## config.mk

```make
export PLATFORM = asap7
export DESIGN_NAME = display_sequencer
export DESIGN_NICKNAME = d
export VERILOG_FILES = /design/src/rtl/display_sequencer.sv
export SDC_FILE = /design/constraint.sdc
export NUM_CORES = 1
export LEC_CHECK = 0
export ABC_AREA = 1
export BUFFER_PORTS_ARGS = -buffer_cell BUFx2_ASAP7_75t_R
export CORE_UTILIZATION = 35
export CORNER = TC
export DETAILED_ROUTE_END_ITERATION = 16
export PLACE_DENSITY = 0.59
export SYNTH_ARGS = -nofsm -noshare
export SYNTH_HDL_FRONTEND = slang
export SYNTH_SLANG_ARGS = --single-unit
```

## constraint.sdc

```tcl
# times in ps, capacitances in fF
create_clock -name clock -period 380 [get_ports clock]
set_clock_uncertainty 20 [all_clocks]
set_input_delay 76 -clock clock [delete_from_list [all_inputs] [get_ports clock]]
set_output_delay 76 -clock clock [all_outputs]
set_load 2 [all_outputs]
```

## src/rtl/display_sequencer.sv

```systemverilog
// display_sequencer: maps game state and bulls/cows onto registered digit codes with result hold and scan mux.
// Define DISP_BLINK_EN to blink the WIN screen every BLINK_CYCLES clocks.
module display_sequencer #(
    parameter int NUM_DIGITS   = 8,
    parameter int COUNT_W      = 4,
    parameter int HOLD_CYCLES  = 100,
    parameter int SCAN_DIV     = 1000,
    parameter int BLINK_CYCLES = 50
) (
    input  logic                          clock,
    input  logic                          reset,
    input  logic [2:0]                    state_i,
    input  logic [COUNT_W-1:0]            bulls_i,
    input  logic [COUNT_W-1:0]            cows_i,
    output logic [6*NUM_DIGITS-1:0]       digits_o,
    output logic [$clog2(NUM_DIGITS)-1:0] scan_sel_o,
    output logic [5:0]                    scan_code_o,
    output logic                          result_done_o
);
    localparam int SEL_W  = $clog2(NUM_DIGITS);
    localparam int HOLD_W = $clog2(HOLD_CYCLES + 1);
    localparam int DIV_W  = $clog2(SCAN_DIV + 1);
    localparam logic [5:0]        BLANK     = 6'h20;
    localparam logic [HOLD_W-1:0] HOLD_LAST = HOLD_W'(HOLD_CYCLES - 1);
    localparam logic [DIV_W-1:0]  DIV_LAST  = DIV_W'(SCAN_DIV - 1);
    localparam logic [SEL_W-1:0]  SEL_LAST  = SEL_W'(NUM_DIGITS - 1);

    if (NUM_DIGITS < 8 || HOLD_CYCLES < 1 || SCAN_DIV < 1 || BLINK_CYCLES < 1) begin : g_bad_params
        $error("display_sequencer: illegal parameter value");
    end

    typedef enum logic [1:0] {SHOW, HOLD, HELD} fsm_t;

    fsm_t                    fsm;
    logic [2:0]              prev_state;
    logic [HOLD_W-1:0]       hold_cnt;
    logic [DIV_W-1:0]        div_q;
    logic [3:0]              bulls_q, cows_q, bulls_n, cows_n;
    logic                    change, is_res, blank_text;
    logic [SEL_W-1:0]        sel_n;
    logic [6*NUM_DIGITS-1:0] digits_n;
`ifdef DISP_BLINK_EN
    localparam int BLINK_W = $clog2(BLINK_CYCLES + 1);
    localparam logic [BLINK_W-1:0] BLINK_LAST = BLINK_W'(BLINK_CYCLES - 1);
    logic [BLINK_W-1:0] blink_cnt;
    logic               blink_phase, blink_phase_n, blink_wrap;
`endif

    function automatic logic [3:0] sat(input logic [COUNT_W-1:0] v);
        return (32'(v) > 32'd15) ? 4'hF : 4'(v);
    endfunction

    // d1 sits in the low six bits, so each text reads right-to-left here
    function automatic logic [47:0] text_of(input logic [2:0] s, input logic [3:0] b, input logic [3:0] c);
        logic [5:0] n;
        n = {4'd0, s[0], ~s[0]};
        case (s)
            3'd0, 3'd1: text_of = {6'h0D, 6'h0C, 6'h07, 6'h0E, 6'h05, BLANK, n, 6'h0B};
            3'd2, 3'd3: text_of = {6'h05, 6'h05, 6'h0E, 6'h0C, 6'h06, BLANK, n, 6'h0B};
            3'd4, 3'd5: text_of = {6'h0A, 6'h0C, BLANK, 1'b0, c, 1'b0, 6'h00, 6'h07, BLANK, 1'b0, b, 1'b0};
            3'd6:       text_of = {6'h0E, 6'h04, 6'h0E, 6'h05, 6'h09, 6'h09, 6'h0C, 6'h08};
            default:    text_of = {8{BLANK}};
        endcase
    endfunction

    always_comb begin
        change  = state_i != prev_state;
        is_res  = state_i[2:1] == 2'b10;
        bulls_n = (change && is_res) ? sat(bulls_i) : bulls_q;
        cows_n  = (change && is_res) ? sat(cows_i) : cows_q;
        sel_n   = (div_q != DIV_LAST) ? scan_sel_o : (scan_sel_o == SEL_LAST) ? '0 : scan_sel_o + 1'b1;
`ifdef DISP_BLINK_EN
        blink_wrap    = blink_cnt == BLINK_LAST;
        blink_phase_n = !change && (blink_phase ^ blink_wrap);
        blank_text    = state_i == 3'd6 && blink_phase_n;
`else
        blank_text = 1'b0;
`endif
        digits_n        = {NUM_DIGITS{BLANK}};
        digits_n[47:0]  = blank_text ? {8{BLANK}} : text_of(state_i, bulls_n, cows_n);
    end

    always_ff @(posedge clock or posedge reset) begin
        if (reset) begin
            fsm           <= SHOW;
            prev_state    <= 3'd7;
            hold_cnt      <= '0;
            div_q         <= '0;
            bulls_q       <= '0;
            cows_q        <= '0;
            digits_o      <= {NUM_DIGITS{BLANK}};
            scan_sel_o    <= '0;
            scan_code_o   <= BLANK;
            result_done_o <= 1'b0;
`ifdef DISP_BLINK_EN
            blink_cnt     <= '0;
            blink_phase   <= 1'b0;
`endif
        end else begin
            prev_state    <= state_i;
            bulls_q       <= bulls_n;
            cows_q        <= cows_n;
            digits_o      <= digits_n;
            div_q         <= (div_q == DIV_LAST) ? '0 : div_q + 1'b1;
            scan_sel_o    <= sel_n;
            scan_code_o   <= digits_o[6*sel_n +: 6];
            result_done_o <= 1'b0;
`ifdef DISP_BLINK_EN
            blink_cnt     <= (change || blink_wrap) ? '0 : blink_cnt + 1'b1;
            blink_phase   <= blink_phase_n;
`endif
            // any state change aborts a running hold without a done pulse
            if (change) begin
                fsm      <= is_res ? HOLD : SHOW;
                hold_cnt <= '0;
            end else if (fsm == HOLD) begin
                if (hold_cnt == HOLD_LAST) begin
                    fsm           <= HELD;
                    result_done_o <= 1'b1;
                end else begin
                    hold_cnt <= hold_cnt + 1'b1;
                end
            end
        end
    end
endmodule

```

==> flow_summary.ini, run 1 <==
[timing]
crit_share_post_route_pct = 88.0
hold_violations = 0
max_freq_mhz = 2990
min_period_ps = 334
slew_viol_final = 0
grt_setup_unrepaired = no
max-slew-margin-rel_pct = 52.4
finalSetupViolCount = 0
fin_worst_hold_slack_ps = 5.07
fin_tns_setup_ps = 0
worst_slew_pin_slew_ps = 152

[global_route]
grt.m3_usage_pct = 12.3
groute.layer.m4.usage_pct = 2.41
first_pass_grt_wire_length_mm = 1.50
grt_max_degree = 33
gr_ovfl_total = 0
global_route.usage.total_pct = 6.09
top_usage_layer = M2
global_route.usage.m2_pct = 12.3
via_count_of_the_first_global_routing_pass = 3065

[synth]
postSynthAreaPerCell_um2 = 0.146
synth_seq_area_share_pct = 48.1
number_of_instances_in_the_synthesized_netlist = 351
post-synth-top-area-fraction_pct = 48.1
netlist_area_um2 = 51.2
synth.area.top_cells = DFFASRHQNx1_ASAP7_75t_R 48%, OAI21x1_ASAP7_75t_R 5.7%, NOR2x1_ASAP7_75t_R 5.1%, INVx1_ASAP7_75t_R 4.8%, NAND3x1_ASAP7_75t_R 4.4%
yosys_warnings = 1
netlist-cell-type-count = 30
yosys.cell_count.top_type = DFFASRHQNx1_ASAP7_75t_R
synth_flop_cell = DFFASRHQNx1_ASAP7_75t_R
yosys_register_bits = 65
post_synth_most_frequent_cells = 65 x DFFASRHQNx1_ASAP7_75t_R, 56 x INVx1_ASAP7_75t_R, 30 x NOR2x1_ASAP7_75t_R
yosys.area.top_type = DFFASRHQNx1_ASAP7_75t_R
postSynth.asyncResetShare_pct = 100

[routing]
detail_route.wirelength_um = 905
drt_pass1_iterations = 4
drc = 0
remaining_antenna_violation_count = 0
post_drt_wl_per_cell_um = 1.61
vias = 3142
drt-initial-drc-count = 47
vias_per_cell = 5.60

[clock_tree]
clock_sinks = 65
worst_skew_pair.late_latency_ps = 63
cts_htree_levels = 3
cts_setup_buffers = 0
max-clock-path-buffers = 2
cts_tree = built
clkSlewWorstSetupHoldPaths_ps = 22
cts-buffers-inserted = 9
root_buffer = BUFx4_ASAP7_75t_R

[placed_design]
dp_hpwl_um = 732
port_buffers = 63
postPlaceCellArea_um2 = 59.2
place_congestion = 0.527

[worst_setup_path]
worst_setup_path_startpoint = div_q[0]$_DFF_PP0_
critical_path.startpoint_type = flop
cp_slowest_stage_delay_ps = 69
timing.critical_path.max_delay_family = simple AND/OR/NAND/NOR gates
worstPathRequired_ps = 417
critPathKind = flop to flop
worst_r2r_endpoint = scan_code_o[2]$_DFF_PP0_
reg2reg_slack_ps = 46
crit-reg2reg-launch = div_q[0]$_DFF_PP0_
worst_setup_path_endpoint = scan_code_o[2]$_DFF_PP0_
worstPathBufferInverterCount = 1
worst-path-stages = 9
maximum_fanout_along_the_worst_path = 11
worst_setup_path_end_kind = flop
arrival_ps = 371
worst_path_max_delay_cell = DFFASRHQNx1_ASAP7_75t_R
crit_chain = NOR2x1, INVx1, NOR2x1, NAND2x1, OAI21x1, NAND2x1, NOR2x1, OAI21x1, NAND2x1
reg2regPathDepth = 9

[cells_and_area]
layout.nets = 482
syn_to_final_growth_pct = 18.8
insertedDiodeCount = 0
final_design_area_no_fill_um2 = 60.8
final_layout_size_suffix_gt1_share_pct = 28.5

[status]
status = complete, no violations

[power]
power.static_leakage_nw = 40.6
share_seq_of_total_power_pct = 44.9
clockPowerShare_pct = 37.3
power_per_cell_area_nw_per_um2 = 5920
power.combinational.fraction_pct = 17.8
p_int_uw = 242
net_switching_power_uw = 118
max-vdd-ir-drop_mv = 1.38
switching_share_pct = 32.8

[die]
core_region_area_um2 = 143
die_width_um = 14.1
die_area_um2 = 199
placementRows = 44
io_pins = 71
die_height_um = 14.1
start_util_pct = 35.8

[job]
count_of_max_cap_constraint_violations = 0

[hold_path]
hold_path.startpoint = state_i[1]
min_delay_path_depth = 1
timing.hold.worst.class = input pin to flop
-- area by class of cell --
type | instances | area, um^2
Fill cell | 786 | 82.2
Multi-Input combinational cell | 189 | 20.8
Tie cell | 72 | 3.15
Timing Repair Buffer | 71 | 5.28
Inverter | 61 | 2.84
Tap cell | 88 | 2.57
Clock buffer | 11 | 1.20
Clock inverter | 4 | 0.335
Sequential cell | 65 | 24.6
-- state kept, by name (all words and copies together) (netlist names) --
register and cells:
digits_o 25, div_q 10, hold_cnt 7, scan_code_o 6, bulls_q 4, cows_q 4
prev_state 3, scan_sel_o 3, fsm 2, result_done_o 1
-- worst reg2reg max path, stage by stage, from the launching register on --
cell	delay [ps]
DFFASRHQNx1_ASAP7_75t_R	69
NOR2x1_ASAP7_75t_R	32
INVx1_ASAP7_75t_R	18
NOR2x1_ASAP7_75t_R	23
NAND2x1_ASAP7_75t_R	22
OAI21x1_ASAP7_75t_R	15
NAND2x1_ASAP7_75t_R	63
NOR2x1_ASAP7_75t_R	35
OAI21x1_ASAP7_75t_R	20
NAND2x1_ASAP7_75t_R	11
-- metrics by stage --
stage               setup WS (ps)  utilization (%)  power (mW)  std cells
floorplan                    24.7                -       0.217        421
global placement             51.4             41.4       0.230        545
detailed placement           46.0             41.4       0.230        545
CTS                          45.3             42.5       0.364        561
global route                 28.8             42.5       0.375        561
finish                       45.7             42.5       0.360        561
-- how the worst min path moves through the flow --
| stage | endpoint | slack [ps] |
|---|---|---|
| floorplan | div_q[0]$_DFF_PP0_ | 31 |
| global placement | div_q[0]$_DFF_PP0_ | 32 |
| detailed placement | div_q[0]$_DFF_PP0_ | 33 |
| CTS | prev_state[1]$_DFF_PP1_ | 1 |
| global route | prev_state[1]$_DFF_PP1_ | 0.8 |
| finish | prev_state[1]$_DFF_PP1_ | 5 |
-- routing by layer --
metal | routed length [um] | up-vias
M1 | - | 1232
M2 | 322 | 1701
M3 | 470 | 144
M4 | 62 | 63
M5 | 49 | 2
M6 | 0 | 0
M7 | 0 | -
-- placed cells by master, fill, tap and decap left out --
cell type                netlist  routed
NAND3x1_ASAP7_75t_R           14      14
OR4x1_ASAP7_75t_R              1       1
AOI21x1_ASAP7_75t_R           19      19
AND2x2_ASAP7_75t_R            10      10
NAND3x2_ASAP7_75t_R            1       1
AND3x1_ASAP7_75t_R             9       9
NOR2x1_ASAP7_75t_R            30      30
NAND2x2_ASAP7_75t_R            2       2
OR3x1_ASAP7_75t_R              7       7
OA21x2_ASAP7_75t_R            10      10
AOI211x1_ASAP7_75t_R           2       2
XNOR2x2_ASAP7_75t_R            1       1
INVx2_ASAP7_75t_R              2       3
AO21x2_ASAP7_75t_R             5       5
TIELOx1_ASAP7_75t_R            1       7
NAND2x1_ASAP7_75t_R           24      24
BUFx10_ASAP7_75t_R             0       1
INVx4_ASAP7_75t_R              0       1
AO21x1_ASAP7_75t_R            12      12
NOR2x2_ASAP7_75t_R             3       3
TIEHIx1_ASAP7_75t_R            1      65
INVx3_ASAP7_75t_R              2       4
DFFASRHQNx1_ASAP7_75t_R       65      65
INVx1_ASAP7_75t_R             56      55
OAI21x1_ASAP7_75t_R           25      25
XOR2x2_ASAP7_75t_R            10      10
INVx6_ASAP7_75t_R              1       1
BUFx2_ASAP7_75t_R             26      65
INVx5_ASAP7_75t_R              0       1
BUFx3_ASAP7_75t_R              4       7
NOR3x1_ASAP7_75t_R             3       3
AND2x4_ASAP7_75t_R             1       1
BUFx4_ASAP7_75t_R              0       9
-- power groups by stage --
stage          sequential (mW)  combinational [mW]  clock (mW)
6_report                 0.162              0.0641       0.134
5_1_grt                  0.162              0.0684       0.144
4_1_cts                  0.162              0.0647       0.137
3_5_place_dp             0.166              0.0645           0
3_3_place_gp             0.166              0.0642           0
2_1_floorplan            0.165              0.0523           0
-- kinds of logic (layout without fill, tap and decap cells) --
logic type / after synthesis / in the layout / synth area share, %
simple gates: 105 / 105 / 21.5
buf+inv: 95 / 147 / 11.0
compound gates: 73 / 73 / 15.7
flops: 65 / 65 / 48.1
xor+xnor: 11 / 11 / 3.45
other cells: 2 / 72 / 0.171
-- timing repair --
| action | in CTS | in global routing |
|---|---|---|
| hold endpoints to repair | 1 | 0 |
| hold buffers | 1 | 0 |
| resized for setup | 0 | 0 |
Power figures use the tool's default switching activity.
==> run 2, diff against run 1 <==
--- a/config.mk
+++ b/config.mk
@@ -11,6 +11,8 @@
 export CORNER = TC
 export DETAILED_ROUTE_END_ITERATION = 16
 export PLACE_DENSITY = 0.59
+export RECOVER_POWER = 100
+export SKIP_LAST_GASP = 1
 export SYNTH_ARGS = -nofsm -noshare
 export SYNTH_HDL_FRONTEND = slang
 export SYNTH_SLANG_ARGS = --single-unit
==> run 2 against run 1 <==
Against the previous run:
- combinational power down 3%
- setup slack got worse by 5.4 ps
- via count about the same
- first-iteration DRC count is 13% lower
- power decreased by 0.58%
- critical path type unchanged
- largest cell class unchanged
- critical path depth down 1
==> flow_summary.ini, run 2 (synthesis results as in run 1) <==
[placed_design]
place_congestion = 0.527
port_buffers = 63
place_ws_ps = 46.0
dp_hpwl_um = 732

[routing]
remaining_antenna_violation_count = 0
vias_per_cell = 5.60
drc = 0
m3WireLength_um = 470
m4RoutedLength_um = 62
detail_route.wirelength.m2_um = 324
drt_pass1_iterations = 4
vias = 3139
post_drt_wl_per_cell_um = 1.62
detail_route.wirelength_um = 907
drt-initial-drc-count = 41

[cells_and_area]
mostFrequentLayoutCell = BUFx2_ASAP7_75t_R
most-common-layout-cells = 67 x BUFx2_ASAP7_75t_R, 65 x DFFASRHQNx1_ASAP7_75t_R, 65 x TIEHIx1_ASAP7_75t_R
reg.largest.list = digits_o (25), div_q (10), hold_cnt (7)
layout.nets = 482
registers.top_by_ff_count = digits_o
nFillCells = 786
final_layout_size_suffix_gt1_share_pct = 26.8
syn_to_final_growth_pct = 17.8
largest_register_ffs = 25
insertedDiodeCount = 0

[worst_setup_path]
critPathKind = flop to flop
timing.critical_path.max_delay_family = simple AND/OR/NAND/NOR gates
cp_slowest_stage_delay_ps = 69
worstPathRequired_ps = 404
crit_chain = NOR2x1, NAND2x1, NOR2x1, NAND3x1, NAND2x1, AOI21x1, NOR2x1, AOI21x1
worst_setup_path_end_kind = flop
maximum_fanout_along_the_worst_path = 11
critical_path.startpoint_type = flop
arrival_ps = 364
worst_path_max_delay_cell = DFFASRHQNx1_ASAP7_75t_R
worstPathBufferInverterCount = 0
crit_path_frequent_cell = NOR2x1_ASAP7_75t_R

[timing]
max_freq_mhz = 2940
finalSetupViolCount = 0
final_critical_path_setup_slack_ps = 40.3
grt_setup_unrepaired = no
hold_violations = 0
max-slew-margin-rel_pct = 9.88
worst_slew_pin_slew_ps = 288
crit_share_post_route_pct = 89.4
fin_tns_setup_ps = 0
slew_viol_final = 0
min_period_ps = 340

[clock_tree]
cts_tree = built
max-clock-path-buffers = 2
cts_setup_buffers = 0
root_buffer = BUFx4_ASAP7_75t_R
clock_sinks = 65
worst_skew_pair.late_latency_ps = 63
cts-buffers-inserted = 9
clkSlewWorstSetupHoldPaths_ps = 22
cts_htree_levels = 3

[global_route]
gr_ovfl_total = 0
via_count_of_the_first_global_routing_pass = 3065
first_pass_grt_wire_length_mm = 1.50
grt_max_degree = 33
global_route.usage.total_pct = 6.09

[die]
io_pins = 71
placementRows = 44
die_height_um = 14.1
start_util_pct = 35.8
core_region_area_um2 = 143
die_area_um2 = 199
die_width_um = 14.1

[power]
power_per_cell_area_nw_per_um2 = 5940
max-vdd-ir-drop_mv = 1.37
power.static_leakage_nw = 39.9

[status]
status = complete, no violations

[hold_path]
timing.hold.worst.class = input pin to flop

[job]
count_of_max_cap_constraint_violations = 0
[run 2: layout make-up]
class | instances | area [um^2] | share of cell area (%)
flip-flops and latches | 65 | 24.6 | 40.9
multi-input cells | 189 | 20.5 | 33.9
repair buffers | 71 | 5.25 | 8.70
tie cells | 72 | 3.15 | 5.22
inverters | 61 | 2.71 | 4.50
well taps | 88 | 2.57 | 4.26
clock buffers | 11 | 1.20 | 1.98
clock inverters | 4 | 0.335 | 0.556
[run 2: what timing repair did]
action / 4_1_cts / 5_1_grt
gates resized for setup: 0 / 0
hold buffers: 1 / 0
endpoints found under the hold margin: 1 / 0
setup endpoints to repair: 0 / 0
[run 2: metal layers]
metal / up-vias / share of wire, % / global-route usage (%)
M6: 0 / 0 / 0
M7: - / 0 / 0
M1: 1233 / - / -
M2: 1697 / 36 / 12.3
M5: 2 / 5.4 / 2.89
M4: 63 / 6.8 / 2.41
M3: 144 / 52 / 12.3
[run 2: per-stage QoR]
| step | instance area, um^2 | std cells | util [%] | hold slack [ps] | power (mW) |
|---|---|---|---|---|---|
| after floorplan | 54.3 | 421 | - | 30.9 | 0.217 |
| after global placement | 59.2 | 545 | 41.4 | 32.1 | 0.230 |
| after detailed placement | 59.2 | 545 | 41.4 | 32.6 | 0.230 |
| after CTS | 60.8 | 561 | 42.5 | 1.34 | 0.364 |
| after global routing | 60.3 | 561 | 42.2 | 0.787 | 0.373 |
| final | 60.3 | 561 | 42.2 | 5.23 | 0.358 |
[run 2: final timing paths]
path / slack (ps) / to / cells after the start / start
worst max-delay path: 40 / scan_code_o[1]$_DFF_PP0_ / 8 / div_q[0]$_DFF_PP0_
worst min-delay path: 5 / prev_state[1]$_DFF_PP1_ / 1 / state_i[1]
worst max register to register: 40 / scan_code_o[1]$_DFF_PP0_ / 8 / div_q[0]$_DFF_PP0_
worst min register to register: 35 / div_q[0]$_DFF_PP0_ / 0 / div_q[0]$_DFF_PP0_
max in group asynchronous: 132 / cows_q[2]$_DFF_PP0_ / 3 / reset
min in group asynchronous: 60 / digits_o[28]$_DFF_PP0_ / 2 / reset
[run 2: power by group]
| part | leakage (nW) | internal (mW) | switching (mW) |
|---|---|---|---|
| Combinational | 27.2 | 0.0238 | 0.0384 |
| Clock | 1.83 | 0.0609 | 0.0733 |
| Sequential | 10.8 | 0.157 | 0.00506 |
| Total | 39.9 | 0.241 | 0.117 |
==> run 3, diff against run 2 <==
--- a/config.mk
+++ b/config.mk
@@ -10,6 +10,7 @@
 export CORE_UTILIZATION = 35
 export CORNER = TC
 export DETAILED_ROUTE_END_ITERATION = 16
+export GPL_TIMING_DRIVEN = 0
 export PLACE_DENSITY = 0.59
 export RECOVER_POWER = 100
 export SKIP_LAST_GASP = 1
==> constraint.sdc (replaced) <==
# times in ps, capacitances in fF
create_clock -name clock -period 350 [get_ports clock]
set_clock_uncertainty 20 [all_clocks]
set_input_delay 70 -clock clock [delete_from_list [all_inputs] [get_ports clock]]
set_output_delay 70 -clock clock [all_outputs]
set_load 2 [all_outputs]
==> run 3 against run 2 <==
Against the previous run:
- power up 15%
- core utilization rose by 2.3 points
- sequential share of layout area is 2.1 points lower
- sequential power grew 8%
- flip-flop and latch count stayed put
- via count grew 7.1%
- non-clock buffer count is 34 higher
- hold slack better by 1.2 ps
- die area unchanged
- critical path type is now input pin to flop
==> flow_summary.ini, run 3 (synthesis results as in run 1) <==
[clock_tree]
worst_skew_pair.late_latency_ps = 64
clkSlewWorstSetupHoldPaths_ps = 24
root_buffer = BUFx4_ASAP7_75t_R
postCtsResizedCells = 0
cts-buffers-inserted = 9
cts_htree_levels = 3
clock_sinks = 65
max-clock-path-buffers = 2
cts_tree = built

[worst_setup_path]
critPathKind = input pin to flop
reg2regPathDepth = 10
arrival_ps = 351
maximum_fanout_along_the_worst_path = 10
worst_path_max_delay_cell = AND2x4_ASAP7_75t_R
crit_path_frequent_cell = BUFx2_ASAP7_75t_R
crit-reg2reg-launch = div_q[4]$_DFF_PP0_
timing.critical_path.max_delay_family = simple AND/OR/NAND/NOR gates
worst_setup_path_end_kind = flop
critical_path.startpoint_type = input pin
worst_r2r_endpoint = scan_code_o[1]$_DFF_PP0_
reg2reg_slack_ps = 32
worstPathRequired_ps = 375
crit_chain = BUFx2, BUFx2, BUFx2, BUFx2, XOR2x2, NAND3x1, AND2x4, INVx6, NAND2x1, OA21x2, AO21x2
cp_slowest_stage_delay_ps = 45
worstPathBufferInverterCount = 5

[cells_and_area]
insertedDiodeCount = 0
syn_to_final_growth_pct = 24.1
reg.largest.list = digits_o (25), div_q (10), hold_cnt (7)
final_layout_size_suffix_gt1_share_pct = 32.5
largest_register_ffs = 25
layout.nets = 516
mostFrequentLayoutCell = BUFx2_ASAP7_75t_R
core_util_final_pct = 44.4
finalNonFillerCells = 596
registers.top_by_ff_count = digits_o
most-common-layout-cells = 100 x BUFx2_ASAP7_75t_R, 65 x DFFASRHQNx1_ASAP7_75t_R, 65 x TIEHIx1_ASAP7_75t_R
nFillCells = 756

[power]
power.combinational.fraction_pct = 18.2
share_seq_of_total_power_pct = 42.6
p_int_uw = 269
max-vdd-ir-drop_mv = 1.89
net_switching_power_uw = 142
power.static_leakage_nw = 44.2
clockPowerShare_pct = 39.2
switching_share_pct = 34.5
power_per_cell_area_nw_per_um2 = 6460

[routing]
post_drt_wl_per_cell_um = 1.56
remaining_antenna_violation_count = 0
drt_pass1_iterations = 2
vias = 3361
drt-initial-drc-count = 53
vias_per_cell = 5.64
drc = 0
detail_route.wirelength_um = 931

[timing]
worst_slew_pin_slew_ps = 173
finalSetupViolCount = 0
final_critical_path_setup_slack_ps = 24.3
fin_tns_setup_ps = 0
slew_viol_final = 0
min_period_ps = 326
max-slew-margin-rel_pct = 45.9
max_freq_mhz = 3070
hold_violations = 0
grt_setup_unrepaired = no
crit_share_post_route_pct = 93.1

[die]
placementRows = 44
core_region_area_um2 = 143
start_util_pct = 35.8
die_area_um2 = 199
die_height_um = 14.1
die_width_um = 14.1
io_pins = 71

[global_route]
gr_ovfl_total = 0
first_pass_grt_wire_length_mm = 1.51
global_route.usage.total_pct = 6.11
via_count_of_the_first_global_routing_pass = 3181
grt_max_degree = 28

[placed_design]
place_congestion = 0.523
place_ws_ps = 24.8
dp_hpwl_um = 739
dpl.cell_count = 574
port_buffers = 63

[hold_path]
min_to = cows_q[3]$_DFF_PP0_
timing.hold.worst.class = input pin to flop
hold_path.startpoint = cows_i[3]
min_delay_path_depth = 2

[status]
status = complete, no violations

[job]
count_of_max_cap_constraint_violations = 0
run 3: cell count changes in the layout (fill, tap and decap cells not counted), sizes merged:
cell,before,now
INV,65,66
BUF,82,115
CKINVDC,0,1
run 3: worst max-delay path by stage:
stage,startpoint,endpoint,cells past startpoint
after global routing,state_i[2],digits_o[1]$_DFF_PP0_,11
after CTS,div_q[4]$_DFF_PP0_,scan_code_o[1]$_DFF_PP0_,10
after floorplan,reset,digits_o[17]$_DFF_PP1_,1
final,state_i[2],digits_o[27]$_DFF_PP0_,11
after detailed placement,state_i[2],digits_o[3]$_DFF_PP0_,9
after global placement,reset,prev_state[0]$_DFF_PP1_,2
run 3: final cells by class:
class	instances	area, um^2	area share [%]
Buffer	34	2.67	4.20
Clock buffer	10	1.12	1.77
Clock inverter	6	0.802	1.26
Inverter	61	2.78	4.38
Multi-Input combinational cell	189	20.6	32.5
Sequential cell	65	24.6	38.8
Tap cell	88	2.57	4.04
Tie cell	72	3.15	4.96
Timing Repair Buffer	71	5.18	8.15
run 3: power by group through the flow:
stage | Sequential, mW | Combinational (mW) | Clock [mW]
6_report | 0.175 | 0.0747 | 0.161
5_1_grt | 0.175 | 0.0792 | 0.171
4_1_cts | 0.175 | 0.0784 | 0.164
3_5_place_dp | 0.180 | 0.0778 | 0
3_3_place_gp | 0.180 | 0.0749 | 0
2_1_floorplan | 0.179 | 0.0567 | 0
run 3: worst register-to-register path: cells and delay by family (launching register included):
kind	cells	stage delay, ps
AO/OA/AOI/OAI	2	32
flip-flops	1	82
AND/OR/NAND/NOR	6	118
buffers and inverters	2	49
run 3: per-stage QoR:
stage                     cell area (um^2)  total power [mW]  hold slack [ps]
final                                 63.5             0.410             6.47
after global routing                  63.5             0.425             1.18
after CTS                             64.2             0.418             1.29
after detailed placement              62.0             0.258             33.0
after global placement                61.4             0.255             32.1
after floorplan                       54.3             0.236             30.9
run 3: routing by layer:
metal	wire, um	global-route usage [%]
M7	0	0
M6	0	0
M5	44	2.47
M4	68	2.65
M3	479	12.3
M2	339	12.5
run 3: repair_timing:
action | in CTS | in global routing
hold buffers | 3 | 3
hold endpoints to repair | 3 | 3
setup buffers | 0 | 0
endpoints found under the setup margin | 0 | 0
